$ cat src/rtl/rv32m_muldiv_pkg.sv
// Shared RV32M definitions: funct7/funct3 encodings and the mul/div FSM state type.
package rv32m_muldiv_pkg;

  localparam logic [6:0] RV32M_FUNCT7        = 7'b0000001;

  localparam logic [2:0] RV32M_FUNCT3_MUL    = 3'b000;
  localparam logic [2:0] RV32M_FUNCT3_MULH   = 3'b001;
  localparam logic [2:0] RV32M_FUNCT3_MULHSU = 3'b010;
  localparam logic [2:0] RV32M_FUNCT3_MULHU  = 3'b011;
  localparam logic [2:0] RV32M_FUNCT3_DIV    = 3'b100;
  localparam logic [2:0] RV32M_FUNCT3_DIVU   = 3'b101;
  localparam logic [2:0] RV32M_FUNCT3_REM    = 3'b110;
  localparam logic [2:0] RV32M_FUNCT3_REMU   = 3'b111;

  typedef enum logic [1:0] {IDLE, CALC, FIXUP, DONE} muldiv_state_t;

endpackage

$ cat src/rtl/rv32m_div_step.sv
// One combinational restoring-divide step: shift in a dividend bit, subtract if it fits.
module rv32m_div_step #(
  parameter int XLEN = 32
) (
  input  logic [XLEN-1:0] rem_in,
  input  logic            dvd_bit,
  input  logic [XLEN-1:0] divisor,
  output logic [XLEN-1:0] rem_out,
  output logic            q_bit
);

  logic [XLEN:0]   shifted;
  logic [XLEN-1:0] diff;

  // When the subtract fits, the true difference is below the divisor, so XLEN bits suffice.
  assign shifted = {rem_in, dvd_bit};
  assign diff    = shifted[XLEN-1:0] - divisor;
  assign q_bit   = (shifted >= {1'b0, divisor});
  assign rem_out = q_bit ? diff : shifted[XLEN-1:0];

endmodule

$ cat src/rtl/rv32m_muldiv_unit.sv
// Iterative RV32M multiply/divide unit, BITS_PER_CYCLE result bits per clock.
// Define RV32M_EARLY_OUT_EN to finish trivial operations (div-by-zero, overflow, mul by 0) right after accept.
module rv32m_muldiv_unit
  import rv32m_muldiv_pkg::*;
#(
  parameter int XLEN           = 32,
  parameter int BITS_PER_CYCLE = 1
) (
  input  logic            clk,
  input  logic            reset,
  input  logic            flush,
  input  logic            in_valid,
  output logic            in_ready,
  input  logic [2:0]      in_funct3,
  input  logic [XLEN-1:0] in_op1,
  input  logic [XLEN-1:0] in_op2,
  input  logic [4:0]      in_rd,
  output logic            out_valid,
  input  logic            out_ready,
  output logic [XLEN-1:0] out_result,
  output logic [4:0]      out_rd,
  output logic            busy
);

  localparam int ITER = XLEN / BITS_PER_CYCLE;
  localparam int CW   = (ITER > 1) ? $clog2(ITER) : 1;

  muldiv_state_t   state_q, state_d;
  logic [CW-1:0]   cnt_q, cnt_d;
  logic [2:0]      f3_q, f3_d;
  logic [4:0]      rd_q, rd_d;
  logic [2*XLEN-1:0] acc_q, acc_d;
  logic [XLEN-1:0] b_q, b_d;
  logic            neg_res_q, neg_res_d;
  logic            neg_rem_q, neg_rem_d;
  logic            dz_q, dz_d;
  logic [XLEN-1:0] result_q, result_d;

  // Operand magnitudes at the accept edge
  logic            op1_signed, op2_signed, a_neg, b_neg;
  logic [XLEN-1:0] a_mag, b_mag;

  assign op1_signed = (in_funct3 != RV32M_FUNCT3_MULHU) && (in_funct3 != RV32M_FUNCT3_DIVU) &&
                      (in_funct3 != RV32M_FUNCT3_REMU);
  assign op2_signed = op1_signed && (in_funct3 != RV32M_FUNCT3_MULHSU);
  assign a_neg      = op1_signed & in_op1[XLEN-1];
  assign b_neg      = op2_signed & in_op2[XLEN-1];
  assign a_mag      = a_neg ? -in_op1 : in_op1;
  assign b_mag      = b_neg ? -in_op2 : in_op2;

  // Shift-add multiply: acc = {partial product, remaining multiplier bits}
  logic [2*XLEN-1:0] mul_next;
  logic [XLEN:0]     mul_sum;

  always_comb begin
    mul_next = acc_q;
    mul_sum  = '0;
    for (int i = 0; i < BITS_PER_CYCLE; i++) begin
      mul_sum  = {1'b0, mul_next[2*XLEN-1:XLEN]} + (mul_next[0] ? {1'b0, b_q} : '0);
      mul_next = {mul_sum, mul_next[XLEN-1:1]};
    end
  end

  // Restoring divide: acc = {partial remainder, dividend bits shifting into quotient}
  logic [BITS_PER_CYCLE:0][XLEN-1:0] rem_chain;
  logic [BITS_PER_CYCLE-1:0]         q_bits;
  logic [2*XLEN-1:0]                 div_next;

  assign rem_chain[0] = acc_q[2*XLEN-1:XLEN];

  for (genvar i = 0; i < BITS_PER_CYCLE; i++) begin : g_div
    rv32m_div_step #(.XLEN(XLEN)) u_step (
      .rem_in  (rem_chain[i]),
      .dvd_bit (acc_q[XLEN-1-i]),
      .divisor (b_q),
      .rem_out (rem_chain[i+1]),
      .q_bit   (q_bits[BITS_PER_CYCLE-1-i])
    );
  end

  assign div_next = {rem_chain[BITS_PER_CYCLE], acc_q[XLEN-BITS_PER_CYCLE-1:0], q_bits};

  // Sign correction; a zero divisor must leave the all-ones quotient untouched
  logic [2*XLEN-1:0] prod;
  logic [XLEN-1:0]   quo, rem, fix_res;

  always_comb begin
    prod = neg_res_q ? -acc_q : acc_q;
    quo  = (neg_res_q && !dz_q) ? -acc_q[XLEN-1:0] : acc_q[XLEN-1:0];
    rem  = neg_rem_q ? -acc_q[2*XLEN-1:XLEN] : acc_q[2*XLEN-1:XLEN];
    if (f3_q[2])                        fix_res = f3_q[1] ? rem : quo;
    else if (f3_q == RV32M_FUNCT3_MUL)  fix_res = prod[XLEN-1:0];
    else                                fix_res = prod[2*XLEN-1:XLEN];
  end

  logic            early_hit;
  logic [XLEN-1:0] early_res;

  always_comb begin
    early_hit = 1'b0;
    early_res = '0;
`ifdef RV32M_EARLY_OUT_EN
    if (in_funct3[2]) begin
      if (in_op2 == '0) begin
        early_hit = 1'b1;
        early_res = in_funct3[1] ? in_op1 : '1;
      end else if (!in_funct3[0] && in_op1 == {1'b1, {(XLEN-1){1'b0}}} && in_op2 == '1) begin
        early_hit = 1'b1;
        early_res = in_funct3[1] ? '0 : in_op1;
      end
    end else if (in_op1 == '0 || in_op2 == '0) begin
      early_hit = 1'b1;
    end
`endif
  end

  always_comb begin
    state_d   = state_q;
    cnt_d     = cnt_q;
    f3_d      = f3_q;
    rd_d      = rd_q;
    acc_d     = acc_q;
    b_d       = b_q;
    neg_res_d = neg_res_q;
    neg_rem_d = neg_rem_q;
    dz_d      = dz_q;
    result_d  = result_q;
    if (flush) begin
      state_d = IDLE;
    end else begin
      case (state_q)
        IDLE: if (in_valid) begin
          f3_d      = in_funct3;
          rd_d      = in_rd;
          acc_d     = {{XLEN{1'b0}}, in_funct3[2] ? a_mag : b_mag};
          b_d       = in_funct3[2] ? b_mag : a_mag;
          neg_res_d = a_neg ^ b_neg;
          neg_rem_d = a_neg;
          dz_d      = (in_op2 == '0);
          cnt_d     = CW'(ITER - 1);
          if (early_hit) begin
            result_d = early_res;
            state_d  = DONE;
          end else begin
            state_d  = CALC;
          end
        end
        CALC: begin
          acc_d = f3_q[2] ? div_next : mul_next;
          if (cnt_q == '0) state_d = FIXUP;
          else             cnt_d   = cnt_q - 1'b1;
        end
        FIXUP: begin
          result_d = fix_res;
          state_d  = DONE;
        end
        DONE: if (out_ready) state_d = IDLE;
        default: state_d = IDLE;
      endcase
    end
  end

  always_ff @(posedge clk) begin
    if (reset) begin
      state_q   <= IDLE;
      cnt_q     <= '0;
      f3_q      <= '0;
      rd_q      <= '0;
      acc_q     <= '0;
      b_q       <= '0;
      neg_res_q <= 1'b0;
      neg_rem_q <= 1'b0;
      dz_q      <= 1'b0;
      result_q  <= '0;
    end else begin
      state_q   <= state_d;
      cnt_q     <= cnt_d;
      f3_q      <= f3_d;
      rd_q      <= rd_d;
      acc_q     <= acc_d;
      b_q       <= b_d;
      neg_res_q <= neg_res_d;
      neg_rem_q <= neg_rem_d;
      dz_q      <= dz_d;
      result_q  <= result_d;
    end
  end

  assign in_ready   = (state_q == IDLE);
  assign out_valid  = (state_q == DONE);
  assign busy       = (state_q != IDLE);
  assign out_result = result_q;
  assign out_rd     = rd_q;

endmodule
$ cat config.mk
export PLATFORM = asap7
export DESIGN_NAME = rv32m_muldiv_unit
export DESIGN_NICKNAME = d
export VERILOG_FILES = /design/src/rtl/rv32m_muldiv_pkg.sv /design/src/rtl/rv32m_div_step.sv /design/src/rtl/rv32m_muldiv_unit.sv
export SDC_FILE = /design/constraint.sdc
export NUM_CORES = 1
export LEC_CHECK = 0
export ABC_AREA = 1
export BUFFER_PORTS_ARGS = -buffer_cell BUFx4_ASAP7_75t_R
export CORE_AREA = 1 1 37.6 30.5
export CORNER = WC
export CTS_CLUSTER_DIAMETER = 40
export DETAILED_ROUTE_END_ITERATION = 7
export DIE_AREA = 0 0 38.6 31.5
export GPL_TIMING_DRIVEN = 0
export PLACE_DENSITY = 0.47
export RECOVER_POWER = 50
export SETUP_SLACK_MARGIN = 40.0
export SLEW_MARGIN = 25
export SYNTH_ARGS = -nofsm -noshare
export SYNTH_HDL_FRONTEND = slang
export SYNTH_SLANG_ARGS = --single-unit
$ cat constraint.sdc
# times in ps, capacitances in fF
create_clock -name clk -period 1378 [get_ports clk]
set_input_delay 275.6 -clock clk [delete_from_list [all_inputs] [get_ports clk]]
set_output_delay 275.6 -clock clk [all_outputs]
set_load 0.5 [all_outputs]
## Word level (Yosys, flattened, before mapping)

Cells that the tools add are included.

- Flip-flop bits (word level): 146
- Output and inout bits: 40

- $lt $le $gt $ge: 1
- Reductions and logical operators: 17
- Equality and inequality tests: 11
- Bitwise gates (word level): 4
- Multiplexer cells: 22
- Add/subtract/negate cells: 8

Operators by type and width:

| cell | number |
|---|---|
| $mux W32 | 11 |
| $mux W64 | 3 |
| $neg A32 Y32 | 4 |
| $pmux W64 S2 | 1 |
| $neg A64 Y64 | 1 |
| $add A32 B32 Y33 | 1 |
| $ge A33 B32 Y1 | 1 |
| $logic_not A32 Y1 | 1 |
| $sub A32 B32 Y32 | 1 |
| $mux W5 | 2 |
| $pmux W5 S2 | 1 |
| $reduce_and A3 Y1 | 3 |
| $pmux W2 S4 | 1 |
| $mux W2 | 3 |
| $ne A2 B2 Y1 const B | 3 |
| $ne A3 B2 Y1 const B | 2 |
| $ne A3 B3 Y1 const B | 2 |
| $logic_not A5 Y1 | 1 |
| $sub A5 B1 Y5 const B | 1 |
| $eq A2 B2 Y1 const B | 2 |
| $logic_and A1 B1 Y1 | 4 |
| $reduce_and A4 Y1 | 1 |
| $reduce_bool A2 Y1 | 2 |
| $logic_not A3 Y1 | 1 |
| 9 further kinds | 10 |

## Depth between registers and ports, before layout

Gate-level depths: netlist of the first run.

- Depth after elaboration: 9
- Depth in mapped cells: 16

## By module

From an unflattened synthesis of the first run, not the netlist that was laid out.

- Cell total of the unflattened synthesis: 2996
- Area total of the unflattened synthesis: 322.408 um^2

Modules (own cells, without submodules):

| module | times used | cells each | sequential area each (um^2) | area an instance (um^2) |
|---|---|---|---|---|
| rv32m_muldiv_unit | 1 | 2410 | 42.574 | 262.061 |
| rv32m_div_step | 1 | 586 | 0.000 | 60.347 |

## Least setup slack after synthesis of the first run

No wires, ideal clock.

- Path kind: input to register
- Start: input port in_funct3[2]
- End: register acc_q[12]
- Data arrival time: 683.4 ps
- Path slack: 664.6 ps
- Stages on the path: 11
- Path through: BUFx2 > OAI21x1 > OA21x2 > AND2x2 > INVx3 > BUFx3 > AO21x1 > XOR2x2 > AO21x1 > AO21x1 > AOI21x1

- Longest elaborated chain between the ends: 9
- Elaborated cells between the ends (all ways): 14
- Classes of those cells: 4 x eq/ne; 5 x mux; 2 x bitwise; 3 x reduce/logical

RTL lines:

| element | RTL line | source |
|---|---|---|
| from (decl) | rv32m_muldiv_unit.sv:14 | `input logic [2:0] in_funct3,` |
| $ne A3 B2 Y1 / $ne A3 B3 Y1 (equally long branches) | rv32m_muldiv_unit.sv:43 | `assign op1_signed = (in_funct3 != RV32M_FUNCT3_MULHU) && (in_funct3 != RV32M_FUNCT3_DIVU) &&` |
| $logic_and A1 B1 Y1 (2 in series) | rv32m_muldiv_unit.sv:43 |  |
| $logic_and A1 B1 Y1 | rv32m_muldiv_unit.sv:45 | `assign op2_signed = op1_signed && (in_funct3 != RV32M_FUNCT3_MULHSU);` |
| $and A1 B1 Y1 | rv32m_muldiv_unit.sv:47 | `assign b_neg = op2_signed & in_op2[XLEN-1];` |
| $mux W32 | rv32m_muldiv_unit.sv:49 | `assign b_mag = b_neg ? -in_op2 : in_op2;` |
| $mux W32 (*) | rv32m_muldiv_unit.sv:135 | `acc_d = {{XLEN{1'b0}}, in_funct3[2] ? a_mag : b_mag};` |
| $mux W64 (*) | rv32m_muldiv_unit.sv:132 | `IDLE: if (in_valid) begin` |
| $pmux W64 S2 (*) | rv32m_muldiv_unit.sv:131 | `case (state_q)` |
| to (signal assigned) | rv32m_muldiv_unit.sv:169 | `acc_q <= '0;` |
| to (signal assigned) | rv32m_muldiv_unit.sv:180 | `acc_q <= acc_d;` |
| to (decl) | rv32m_muldiv_unit.sv:32 | `logic [2*XLEN-1:0] acc_q, acc_d;` |

Every way passes the cells marked *; elsewhere a longest branch is shown, timed or not. The select of a mux whose other input is x is not followed.
A chain may end at the register's enable or synchronous reset.

## Worst setup path after layout of the first run

- Start: register acc_q[0]
- End: register result_q[20], in the netlist out_result[20]

- Longest elaborated chain between the ends: 4
- Elaborated cells between the ends (all ways): 7
- Classes of those cells: 2 x add/sub; 5 x mux

RTL lines:

| element | RTL line | source |
|---|---|---|
| $neg A64 Y64 / $neg A32 Y32 (equally long branches) | rv32m_muldiv_unit.sv:88, rv32m_muldiv_unit.sv:89 |  |
| $mux W64 / $mux W32 (equally long branches) | rv32m_muldiv_unit.sv:88, rv32m_muldiv_unit.sv:89 |  |
| $mux W32, on equally long branches | rv32m_muldiv_unit.sv:92, rv32m_muldiv_unit.sv:91 |  |
| $mux W32 (*) | rv32m_muldiv_unit.sv:91 | `if (f3_q[2]) fix_res = f3_q[1] ? rem : quo;` |
| to (signal assigned) | rv32m_muldiv_unit.sv:185 | `result_q <= result_d;` |
| to (decl) | rv32m_muldiv_unit.sv:37 | `logic [XLEN-1:0] result_q, result_d;` |

Every way passes the cells marked *; elsewhere a longest branch is shown, timed or not.

==> flow_summary_export.csv, run 1 <==
group,metric,value,unit
cts,clk_pin_slew,20,ps
timing,fin_skew,16.3,ps
detailed_routing,via_per_inst,8.06,
timing,hold_violations,0,
timing,rsz0062_at_grt,"no",
logic_synthesis,async_flop_share,0,%
critical_path,regToRegStartpoint,"acc_q[0]",
finish,layout-drive-gt1-share,28.3,%
critical_path,critPathRequiredTime,1468,ps
critical_path,crit_end,"out_result[20]",
detailed_routing,route.m4.wl,1290,um
logic_synthesis,synth-xor-area-share,10.0,%
cts,cts_setup_buffers,0,
placed_design,place_hpwl,10300,um
detailed_routing,first_pass_iters,4,
logic_synthesis,synth_compound_area_share,36.7,%
grt,grtUsageTotal,11.7,%
cts,clock_sinks,146,
critical_path,cp_data_arrival_time,854,ps
floorplanning,fp.dieW,38.6,um
logic_synthesis,synth_commonest_cells,"348 x NAND2x1, 339 x INVx1, 320 x AOI21x1",
critical_path,path_class,"flip-flop to flip-flop",
detailed_routing,ant_nets,0,
detailed_routing,drt_first_iter_violations,479,
timing,slew_headroom,32.2,%
hold_path,timing.hold.worst.class,"flip-flop to flip-flop",
outcome,status,"finished, final reports clean",
logic_synthesis,synth-simple-area-share,29.4,%
floorplanning,dieHeight,31.5,um
timing,fin_crit_sh,55.5,%
critical_path,critPathLaunchType,"flip-flop",
grt,grt_start_max_net_pins,17,
placed_design,place_inst,3365,
power,peakVddDrop,0.922,mV
critical_path,reg2reg_to,"out_result[20]",
cts,cts_tree,"done",
timing,slew_violations,0,
placed_design,io_buffers,114,
finish,final_area,345,um^2
floorplanning,dieArea,0.00122,mm^2
power,p_total,0.453,mW
grt,grt_pass1_wl,16400,um
grt,grt_pass1_vias,22700,
logic_synthesis,yosys.area_share.adder,0.252,%
placed_design,postPlaceCellArea,338,um^2
placed_design,dp_slack,567,ps
detailed_routing,wl_m2,5650,um
timing,tightest_slew,217,ps
detailed_routing,wl,12100,um
critical_path,critical_path.max_fanout,8,
logic_synthesis,synth-main-ff-cell,"DFFHQNx1",
cts,cts.path.max_buffers,2,
critical_path,crit_start,"acc_q[0]",
logic_synthesis,syn_inst,2980,
logic_synthesis,seq_area_frac_synth,13.4,%
detailed_routing,via_count,27400,
job,maxCapViolations,0,
logic_synthesis,syn_area,318,um^2
power,leakagePower,4810,nW
timing,setup_viol_count_final,0,
timing,holdWs,100,ps
floorplanning,io_pins,117,
logic_synthesis,synth_cell_types,47,
placed_design,gp_congestion,0.636,
logic_synthesis,synth_comb_area_leader,"compound AO/OA/AOI/OAI gates",
critical_path,rr_worst_depth,12,
floorplanning,core,0.00107,mm^2
logic_synthesis,syn_nets,3059,
cts,h-tree-depth,4,
grt,overflow,0,
detailed_routing,wire_per_inst,3.56,um
timing,fmax,1310,MHz
finish,layout.nets,3192,
logic_synthesis,yosys_warnings,1,
finish,stdcell_count,3397,
finish,fillers,5494,
logic_synthesis,synth_top_area_cell,"DFFHQNx1",
timing,finalCriticalPeriod,764,ps
timing,finalSetupTns,0,ps
cts,cts_root_buffer,"BUFx8",
logic_synthesis,yosysMostFrequentCell,"NAND2x1",
detailed_routing,drcViolationCount,0,
power,power.density,1310,mW/mm^2
detailed_routing,wl_m3,4940,um
cts,cts-hold-fix-buffers,0,
logic_synthesis,ys_top_cells_by_area,"DFFHQNx1 13%, AOI21x1 12%, NAND2x1 9.6%, OAI21x1 9.5%, AO21x1 8.2%",
timing,timing.final.ws_setup,614,ps
cts,cts_made_buffers,17,
cts,clkLatencyLatePin,128,ps
logic_synthesis,syn_avg_cell_area,0.107,um^2
critical_path,reg2reg_slack,614,ps
critical_path,endpoint_kind,"flip-flop",
finish,postLayoutCoreUtil,32.4,%
floorplanning,start_util,29.9,%
finish,syn_to_final_growth,8.51,%
logic_synthesis,yosys_register_bits,146,
floorplanning,row_count,108,
logic_synthesis,synth_top_area_share,13.4,%
finish,diodes,0,
cts,cts_resized,0,
worst min-delay path by stage:
stage	startpoint	to	slack [ps]	cells after the start
after floorplan	out_result[0]	out_result[0]	86	1
after global placement	out_result[11]	out_result[11]	100	2
after detailed placement	cnt_q[3]	cnt_q[3]	99	2
after CTS	cnt_q[3]	cnt_q[3]	101	2
after global routing	out_result[11]	out_result[11]	105	2
final	out_result[18]	out_result[18]	100	2
sequential cells by signal, summed over array words and instances (netlist names):
name	count
neg_rem_q	1
f3_q	3
state_q	2
cnt_q	5
dz_q	1
out_result	32
neg_res_q	1
out_rd	5
acc_q	64
b_q	32
layer usage:
metal / vias up / track usage (%) / share of wire [%]
M1: 10000 / - / -
M2: 15600 / 31.9 / 47
M3: 1647 / 19.7 / 41
M4: 139 / 4.33 / 11
M5: 2 / 1.41 / 1.6
M6: 0 / 0 / 0.099
M7: - / 0 / 0
layout make-up:
cell class              count  area, um^2  share of cell area [%]
plain buffers             178        16.0                    4.63
multi-input cells        2292         243                    70.3
inverters                 364        16.6                    4.79
clock inverters            10        1.65                   0.477
flip-flops and latches    146        42.6                    12.3
clock buffers              22        6.39                    1.85
repair buffers            114        11.6                    3.37
well taps                 271        7.90                    2.29
report_power, final:
group	leakage (nW)	internal [mW]	switching, mW
registers	382	0.105	0.00640
clock network	156	0.0814	0.0515
logic	4270	0.0818	0.121
worst max-delay path, cell delays in order, from the launching register on:
cell      delay (ps)
DFFHQNx1         119
NAND2x2           42
NOR2x1            38
NAND2x1           51
NOR2x1            80
NAND3x1           99
NOR2x1            88
INVx1             57
NOR2x1            34
OR3x1             50
AOI21x1           29
OAI21x1           21
AOI21x1           19
cells in the final DEF (no fill, tap or decap), types with 80 or more instances in the layout:
| master | Yosys | layout |
|---|---|---|
| BUFx2 | 125 | 125 |
| AO21x1 | 299 | 299 |
| OA21x2 | 141 | 141 |
| INVx1 | 339 | 341 |
| AND2x2 | 134 | 134 |
| OAI21x1 | 260 | 260 |
| AND3x1 | 79 | 80 |
| AOI21x1 | 320 | 320 |
| XOR2x2 | 158 | 158 |
| BUFx4 | 0 | 114 |
| DFFHQNx1 | 146 | 146 |
| NAND2x1 | 348 | 350 |
| NOR2x1 | 291 | 294 |
cells by family (layout without fill, tap and decap cells):
logic type                 count (synthesis)  count (layout)
AOI/OAI and AO/OA                       1081            1081
and+or+nand+nor                         1007            1007
buffers and inverters                    542             688
xor gates and xnor gates                 199             199
DFF                                      146             146
adders and majority gates                  5               5
Power figures use the tool's default switching activity.
==> run 2: changes to the inputs <==
--- a/config.mk
+++ b/config.mk
@@ -5,15 +5,15 @@
 export SDC_FILE = /design/constraint.sdc
 export NUM_CORES = 1
 export LEC_CHECK = 0
-export ABC_AREA = 1
+export ABC_AREA = 0
 export BUFFER_PORTS_ARGS = -buffer_cell BUFx4_ASAP7_75t_R
-export CORE_AREA = 1 1 37.6 30.5
+export CORE_AREA = 1 1 35.5 28.9
 export CORNER = WC
 export CTS_CLUSTER_DIAMETER = 40
 export DETAILED_ROUTE_END_ITERATION = 7
-export DIE_AREA = 0 0 38.6 31.5
+export DIE_AREA = 0 0 36.5 29.9
 export GPL_TIMING_DRIVEN = 0
-export PLACE_DENSITY = 0.47
+export PLACE_DENSITY = 0.49
 export RECOVER_POWER = 50
 export SETUP_SLACK_MARGIN = 40.0
 export SLEW_MARGIN = 25
==> constraint.sdc (replaced) <==
# times in ps, capacitances in fF
create_clock -name clk -period 702 [get_ports clk]
set_input_delay 140.4 -clock clk [delete_from_list [all_inputs] [get_ports clk]]
set_output_delay 140.4 -clock clk [all_outputs]
set_load 0.5 [all_outputs]
==> run 2 against run 1 <==
Compared with the run above: the flow now finishes with violations (negative setup slack); die area decreased by 10%; clock power increased by 120%; utilization up 1.9 points; clock-buffer cell count up 2; register-to-register slack worse by 690 ps; wire length down 5.5%; via count shrank 2.3%; flip-flop and latch count is the same; first-iteration DRC count grew 19%; maximum frequency down 1.8%; worst hold slack got worse by 36 ps; power rose by 96%; largest cell class unchanged; largest power group unchanged.
==> flow_summary_export.csv, run 2 <==
group,metric,value,unit
critical_path,critPathRequiredTime,805,ps
logic_synthesis,synth_cell_types,45,
floorplanning,dieArea,0.00109,mm^2
placed_design,gp_congestion,0.638,
finish,final_area,328,um^2
logic_synthesis,yosysMostFrequentCell,"BUFx2",
timing,tightest_slew,168,ps
placed_design,io_buffers,114,
detailed_routing,ant_nets,0,
floorplanning,dieHeight,29.9,um
hold_path,timing.hold.worst.class,"primary input to flip-flop",
job,maxCapViolations,0,
cts,cts_root_buffer,"BUFx8",
finish,final_common_cell,"BUFx2",
timing,fin_crit_sh,111,%
finish,final_cell_mix,"289 x BUFx2, 262 x XNOR2x2, 256 x AO21x1",
detailed_routing,first_pass_iters,4,
timing,slew_headroom,47.5,%
cts,cts_tree,"done",
finish,diodes,0,
detailed_routing,wl,11400,um
logic_synthesis,ys_top_cells_by_area,"DFFHQNx1 15%, XNOR2x2 15%, AO21x1 8.0%, BUFx2 7.1%, OA211x2 7.0%",
finish,largest_reg_flops,64,
logic_synthesis,syn_inst,2486,
critical_path,path_class,"flip-flop to flip-flop",
grt,overflow,0,
logic_synthesis,async_flop_share,0,%
timing,slew_violations,0,
floorplanning,core,958,um^2
timing,timing.final.ws_setup,-76.4,ps
logic_synthesis,syn_nets,2565,
cts,clock_sinks,146,
timing,rsz0062_at_grt,"yes",
floorplanning,fp.dieW,36.5,um
critical_path,cp_data_arrival_time,882,ps
logic_synthesis,synth_comb_area_leader,"compound AO/OA/AOI/OAI gates",
power,peakVddDrop,2.12,mV
logic_synthesis,synth-simple-area-share,25.2,%
detailed_routing,via_per_inst,8.93,
logic_synthesis,yosys_register_bits,146,
timing,setup_viol_count_final,26,
cts,cts_made_buffers,17,
timing,fin_skew,10.5,ps
logic_synthesis,synth-main-ff-cell,"DFFHQNx1",
finish,layout-drive-gt1-share,53.9,%
timing,hold_violations,0,
hold_path,worstHoldStart,"flush",
logic_synthesis,yosys.area_share.adder,1.44,%
logic_synthesis,synth_compound_area_share,31.0,%
finish,largest_register,"acc_q",
critical_path,crit_family,"compound AO/OA/AOI/OAI gates",
detailed_routing,drcViolationCount,0,
critical_path,regToRegStartpoint,"acc_q[0]",
critical_path,worstPathBufferInverterCount,7,
power,leakagePower,4960,nW
timing,finalCriticalPeriod,778,ps
timing,holdWs,64.3,ps
detailed_routing,drt_first_iter_violations,570,
critical_path,crit_start,"acc_q[0]",
cts,cts.path.max_buffers,2,
logic_synthesis,synth-xor-area-share,17.9,%
finish,layout.nets,2806,
grt,grt_pass1_vias,21900,
logic_synthesis,syn_area,284,um^2
grt,grt_start_max_net_pins,17,
detailed_routing,wl_m3,4900,um
outcome,status,"finished, violations left",
logic_synthesis,seq_area_frac_synth,15.0,%
detailed_routing,wl_m2,4800,um
logic_synthesis,synth_commonest_cells,"276 x BUFx2, 262 x XNOR2x2, 260 x AO21x1",
logic_synthesis,syn_avg_cell_area,0.114,um^2
outcome,violations,"negative setup slack",
floorplanning,io_pins,117,
cts,clk_pin_slew,20,ps
floorplanning,start_util,29.6,%
cts,h-tree-depth,4,
detailed_routing,wire_per_inst,3.81,um
detailed_routing,route.m4.wl,1540,um
critical_path,crit_top_cell,"BUFx12f",
logic_synthesis,synth_top_area_cell,"DFFHQNx1",
placed_design,postPlaceCellArea,304,um^2
timing,fmax,1280,MHz
grt,grt_pass1_wl,15400,um
logic_synthesis,yosys_warnings,1,
power,power.density,2700,mW/mm^2
cts,clkLatencyLatePin,125,ps
critical_path,worstPathCellList,"BUFx6f > BUFx12f > BUFx12f > BUFx12f > BUFx12f > OR3x1 > FAx1 > BUFx3 > OA21x2 > AO32x1 > OR3x1 > AOI221x1 > OA31x2 > OA31x2 > XOR2x2 > NAND2x1 > AO32x1 > BUFx3",
critical_path,endpoint_kind,"flip-flop",
critical_path,crit_slowest_cell,"DFFHQNx1",
critical_path,critical_path.max_fanout,4,
critical_path,critical_path.max_stage_delay,79,ps
placed_design,place_hpwl,9020,um
finish,syn_to_final_growth,15.7,%
detailed_routing,via_count,26700,
grt,grtUsageTotal,12.1,%
logic_synthesis,synth_top_area_share,15.0,%
floorplanning,row_count,103,
critical_path,critPathLaunchType,"flip-flop",
finish,fillers,4655,
-- run 2: metal layers --
metal  up-vias  global-route usage, %  share of wire [%]
M3        2325                   21.6                 43
M7           -                      0                  0
M4         200                   5.19                 13
M5           4                   1.49                1.5
M6           0                      0              0.035
M2       15100                   30.8                 42
M1        9167                      -                  -
-- run 2: logic make-up after synthesis --
kind of cell,after synthesis
AND/OR/NAND/NOR,789
AO/OA/AOI/OAI,778
buffers and inverters,426
XOR/XNOR,317
flip-flops,146
adder cells (fa/ha/maj),30
-- run 2: layout make-up --
cell class              count  area, um^2  share of cell area (%)
plain buffers             278        23.7                    7.22
clock buffers              24        7.45                    2.27
clock inverters             7        1.65                   0.502
inverters                 148        6.81                    2.07
multi-input cells        1914         217                    66.1
flip-flops and latches    146        42.6                    13.0
well taps                 258        7.52                    2.29
repair buffers            222        21.7                    6.62
-- run 2: metrics by stage --
step | instances | utilization, % | setup TNS, ps | power [mW] | worst slack, ps
after floorplan | 2486 | - | -464 | 0.500 | -72.3
after global placement | 2858 | 31.8 | -4787 | 0.575 | -151
after detailed placement | 2858 | 31.8 | -4975 | 0.576 | -154
after CTS | 2981 | 34.0 | -544 | 0.880 | -70.4
after global routing | 2997 | 34.3 | -1203 | 0.907 | -90.3
final | 2997 | 34.3 | -810 | 0.888 | -76.4
-- run 2: worst paths after layout --
path	to	slack [ps]	cells past startpoint
worst max register to register	acc_q[61]	-76	18
worst max-delay path	acc_q[61]	-76	18
worst min-delay path	state_q[0]	64	3
worst min register to register	out_result[12]	96	2
-- run 2: worst min-delay path, delay by kind of cell --
kind | cells | cell delay (ps)
and+or+nand+nor | 1 | 24
buffers and inverters | 2 | 42
-- run 2: repair_timing --
item	in CTS	in global routing
cloned	2	0
hold buffers	0	0
resized for setup	151	42
endpoints found under the setup margin	78	71
pin swaps	82	66
setup buffers	90	16
-- run 2: power by group --
group / internal (mW) / leakage (nW) / switching (mW)
Combinational: 0.188 / 4390 / 0.189
Sequential: 0.207 / 384 / 0.00855
Clock: 0.187 / 177 / 0.104
Total: 0.582 / 4960 / 0.301
==> run 3: changes to the inputs <==
--- a/config.mk
+++ b/config.mk
@@ -7,11 +7,11 @@
 export LEC_CHECK = 0
 export ABC_AREA = 0
 export BUFFER_PORTS_ARGS = -buffer_cell BUFx4_ASAP7_75t_R
-export CORE_AREA = 1 1 35.5 28.9
+export CORE_AREA = 2.5 2.5 37 30.4
 export CORNER = WC
-export CTS_CLUSTER_DIAMETER = 40
+export CTS_CLUSTER_DIAMETER = 15
 export DETAILED_ROUTE_END_ITERATION = 7
-export DIE_AREA = 0 0 36.5 29.9
+export DIE_AREA = 0 0 39.5 32.9
 export GPL_TIMING_DRIVEN = 0
 export PLACE_DENSITY = 0.49
 export RECOVER_POWER = 50
==> run 3 against run 2 <==
Compared with the run above: the flow still finishes with violations (negative setup slack); combinational power barely moved; cell count rose by 0.47%; register-to-register slack got worse by 23 ps; global-route usage fell by 1.9 points; worst hold slack got worse by 3.5 ps; critical path type unchanged; largest power group unchanged; highest routed layer unchanged.
==> flow_summary_export.csv, run 3 (synthesis results as in run 2) <==
group,metric,value,unit
timing,finalCriticalPeriod,802,ps
detailed_routing,wire_per_inst,3.85,um
grt,grtUsageTotal,10.2,%
timing,hold_violations,0,
floorplanning,core,949,um^2
detailed_routing,via_per_inst,8.72,
timing,slew_violations,0,
cts,cts_made_buffers,17,
grt,grt_pass1_vias,21800,
power,leakagePower,4970,nW
finish,syn_to_final_growth,16.2,%
timing,fin_crit_sh,114,%
floorplanning,io_pins,117,
critical_path,crit_slowest_cell,"DFFHQNx1",
grt,grt_start_max_net_pins,17,
job,maxCapViolations,0,
detailed_routing,drt_first_iter_violations,699,
detailed_routing,wl,11600,um
timing,rsz0062_at_grt,"yes",
cts,clk_pin_slew,22,ps
cts,cts-hold-fix-buffers,0,
critical_path,critPathLaunchType,"flip-flop",
timing,fmax,1250,MHz
finish,final_common_cell,"BUFx2",
critical_path,worstPathBufferInverterCount,6,
finish,layout.nets,2821,
hold_path,timing.hold.worst.class,"primary input to flip-flop",
cts,clock_sinks,146,
outcome,violations,"negative setup slack",
critical_path,worstPathCellList,"BUFx6f > BUFx12f > BUFx12f > BUFx12f > BUFx12f > OR3x1 > FAx1 > OA21x2 > AO32x1 > OR3x1 > AOI221x1 > OA31x2 > OA31x2 > XOR2x2 > NAND2x1 > AO32x1 > BUFx3",
finish,largest_register,"acc_q",
detailed_routing,first_pass_iters,7,
floorplanning,row_count,102,
placed_design,gp_congestion,0.635,
cts,cts_root_buffer,"BUFx8",
critical_path,critPathRequiredTime,825,ps
floorplanning,dieHeight,32.9,um
placed_design,io_buffers,114,
critical_path,critical_path.max_fanout,4,
critical_path,cp_data_arrival_time,924,ps
power,power.density,2660,mW/mm^2
cts,h-tree-depth,4,
detailed_routing,ant_nets,0,
cts,cts_tree,"done",
cts,cts.path.max_buffers,2,
outcome,status,"finished, violations left",
timing,timing.final.ws_setup,-99.7,ps
critical_path,endpoint_kind,"flip-flop",
placed_design,place_hpwl,9220,um
finish,largest_reg_flops,64,
finish,layout-drive-gt1-share,54.2,%
floorplanning,start_util,29.9,%
cts,clkLatencyLatePin,133,ps
detailed_routing,via_count,26200,
placed_design,postPlaceCellArea,304,um^2
critical_path,path_class,"flip-flop to flip-flop",
power,peakVddDrop,1.76,mV
floorplanning,fp.dieW,39.5,um
critical_path,critical_path.max_stage_delay,80,ps
critical_path,crit_family,"compound AO/OA/AOI/OAI gates",
timing,slew_headroom,48.7,%
critical_path,crit_top_cell,"BUFx12f",
timing,fin_skew,22.3,ps
timing,setup_viol_count_final,36,
grt,grt_pass1_wl,15600,um
floorplanning,dieArea,0.00130,mm^2
timing,tightest_slew,164,ps
power,p_total,0.877,mW
finish,final_area,330,um^2
finish,diodes,0,
grt,overflow,0,
detailed_routing,drcViolationCount,0,
finish,final_cell_mix,"305 x BUFx2, 262 x XNOR2x2, 254 x AO21x1",
-- run 3: where the power goes --
group          total [mW]  switching, mW  internal [mW]
Sequential          0.216        0.00881          0.207
Combinational       0.380          0.187          0.188
Clock               0.281          0.107          0.174
Total               0.877          0.303          0.569
-- run 3: layout make-up --
cell class	instances	area (um^2)
timing repair buffer	237	22.8
multi-input combinational	1914	217
clock inverter	10	2.35
inverter	148	6.75
sequential	146	42.6
tap	256	7.46
buffer	278	23.9
clock buffer	22	6.81
fill	4529	619
-- run 3: final timing paths --
path / startpoint / to / slack (ps) / depth (start not counted)
max reg2reg: acc_q[0] / acc_q[61] / -100 / 17
min: flush / state_q[0] / 61 / 3
min reg2reg: out_result[12] / out_result[12] / 98 / 2
max: acc_q[0] / acc_q[61] / -100 / 17
-- run 3: metal layers --
metal,GRT usage [%],up-vias,wire length [um]
M1,-,9197,-
M2,24.9,14700,4750
M3,18.0,2107,4860
M4,5.28,204,1670
M5,1.91,14,284
M6,0.111,0,20
M7,0,-,0
-- run 3: worst min-delay path: cells and delay by family --
kind / cells / cell delay, ps
simple gates: 1 / 24
buf+inv: 2 / 42
-- run 3: through the flow --
stage / setup WS [ps] / utilization [%] / hold slack [ps] / cells / TNS [ps]
after floorplan: -72.3 / - / 88.8 / 2486 / -464
after global placement: -185 / 32.1 / 93.7 / 2856 / -4697
after global routing: -117 / 34.8 / 53.0 / 3011 / -1948
final: -99.7 / 34.8 / 60.8 / 3011 / -1296
after CTS: -105 / 34.3 / 55.7 / 2973 / -1149
after detailed placement: -184 / 32.1 / 94.0 / 2856 / -4783
-- run 3: timing repair --
action / CTS / global route
gates resized for setup: 145 / 50
hold endpoints to repair: 0 / 0
gates cloned: 1 / 2
setup endpoints to repair: 74 / 76
pin swaps: 85 / 52
setup buffers: 84 / 36
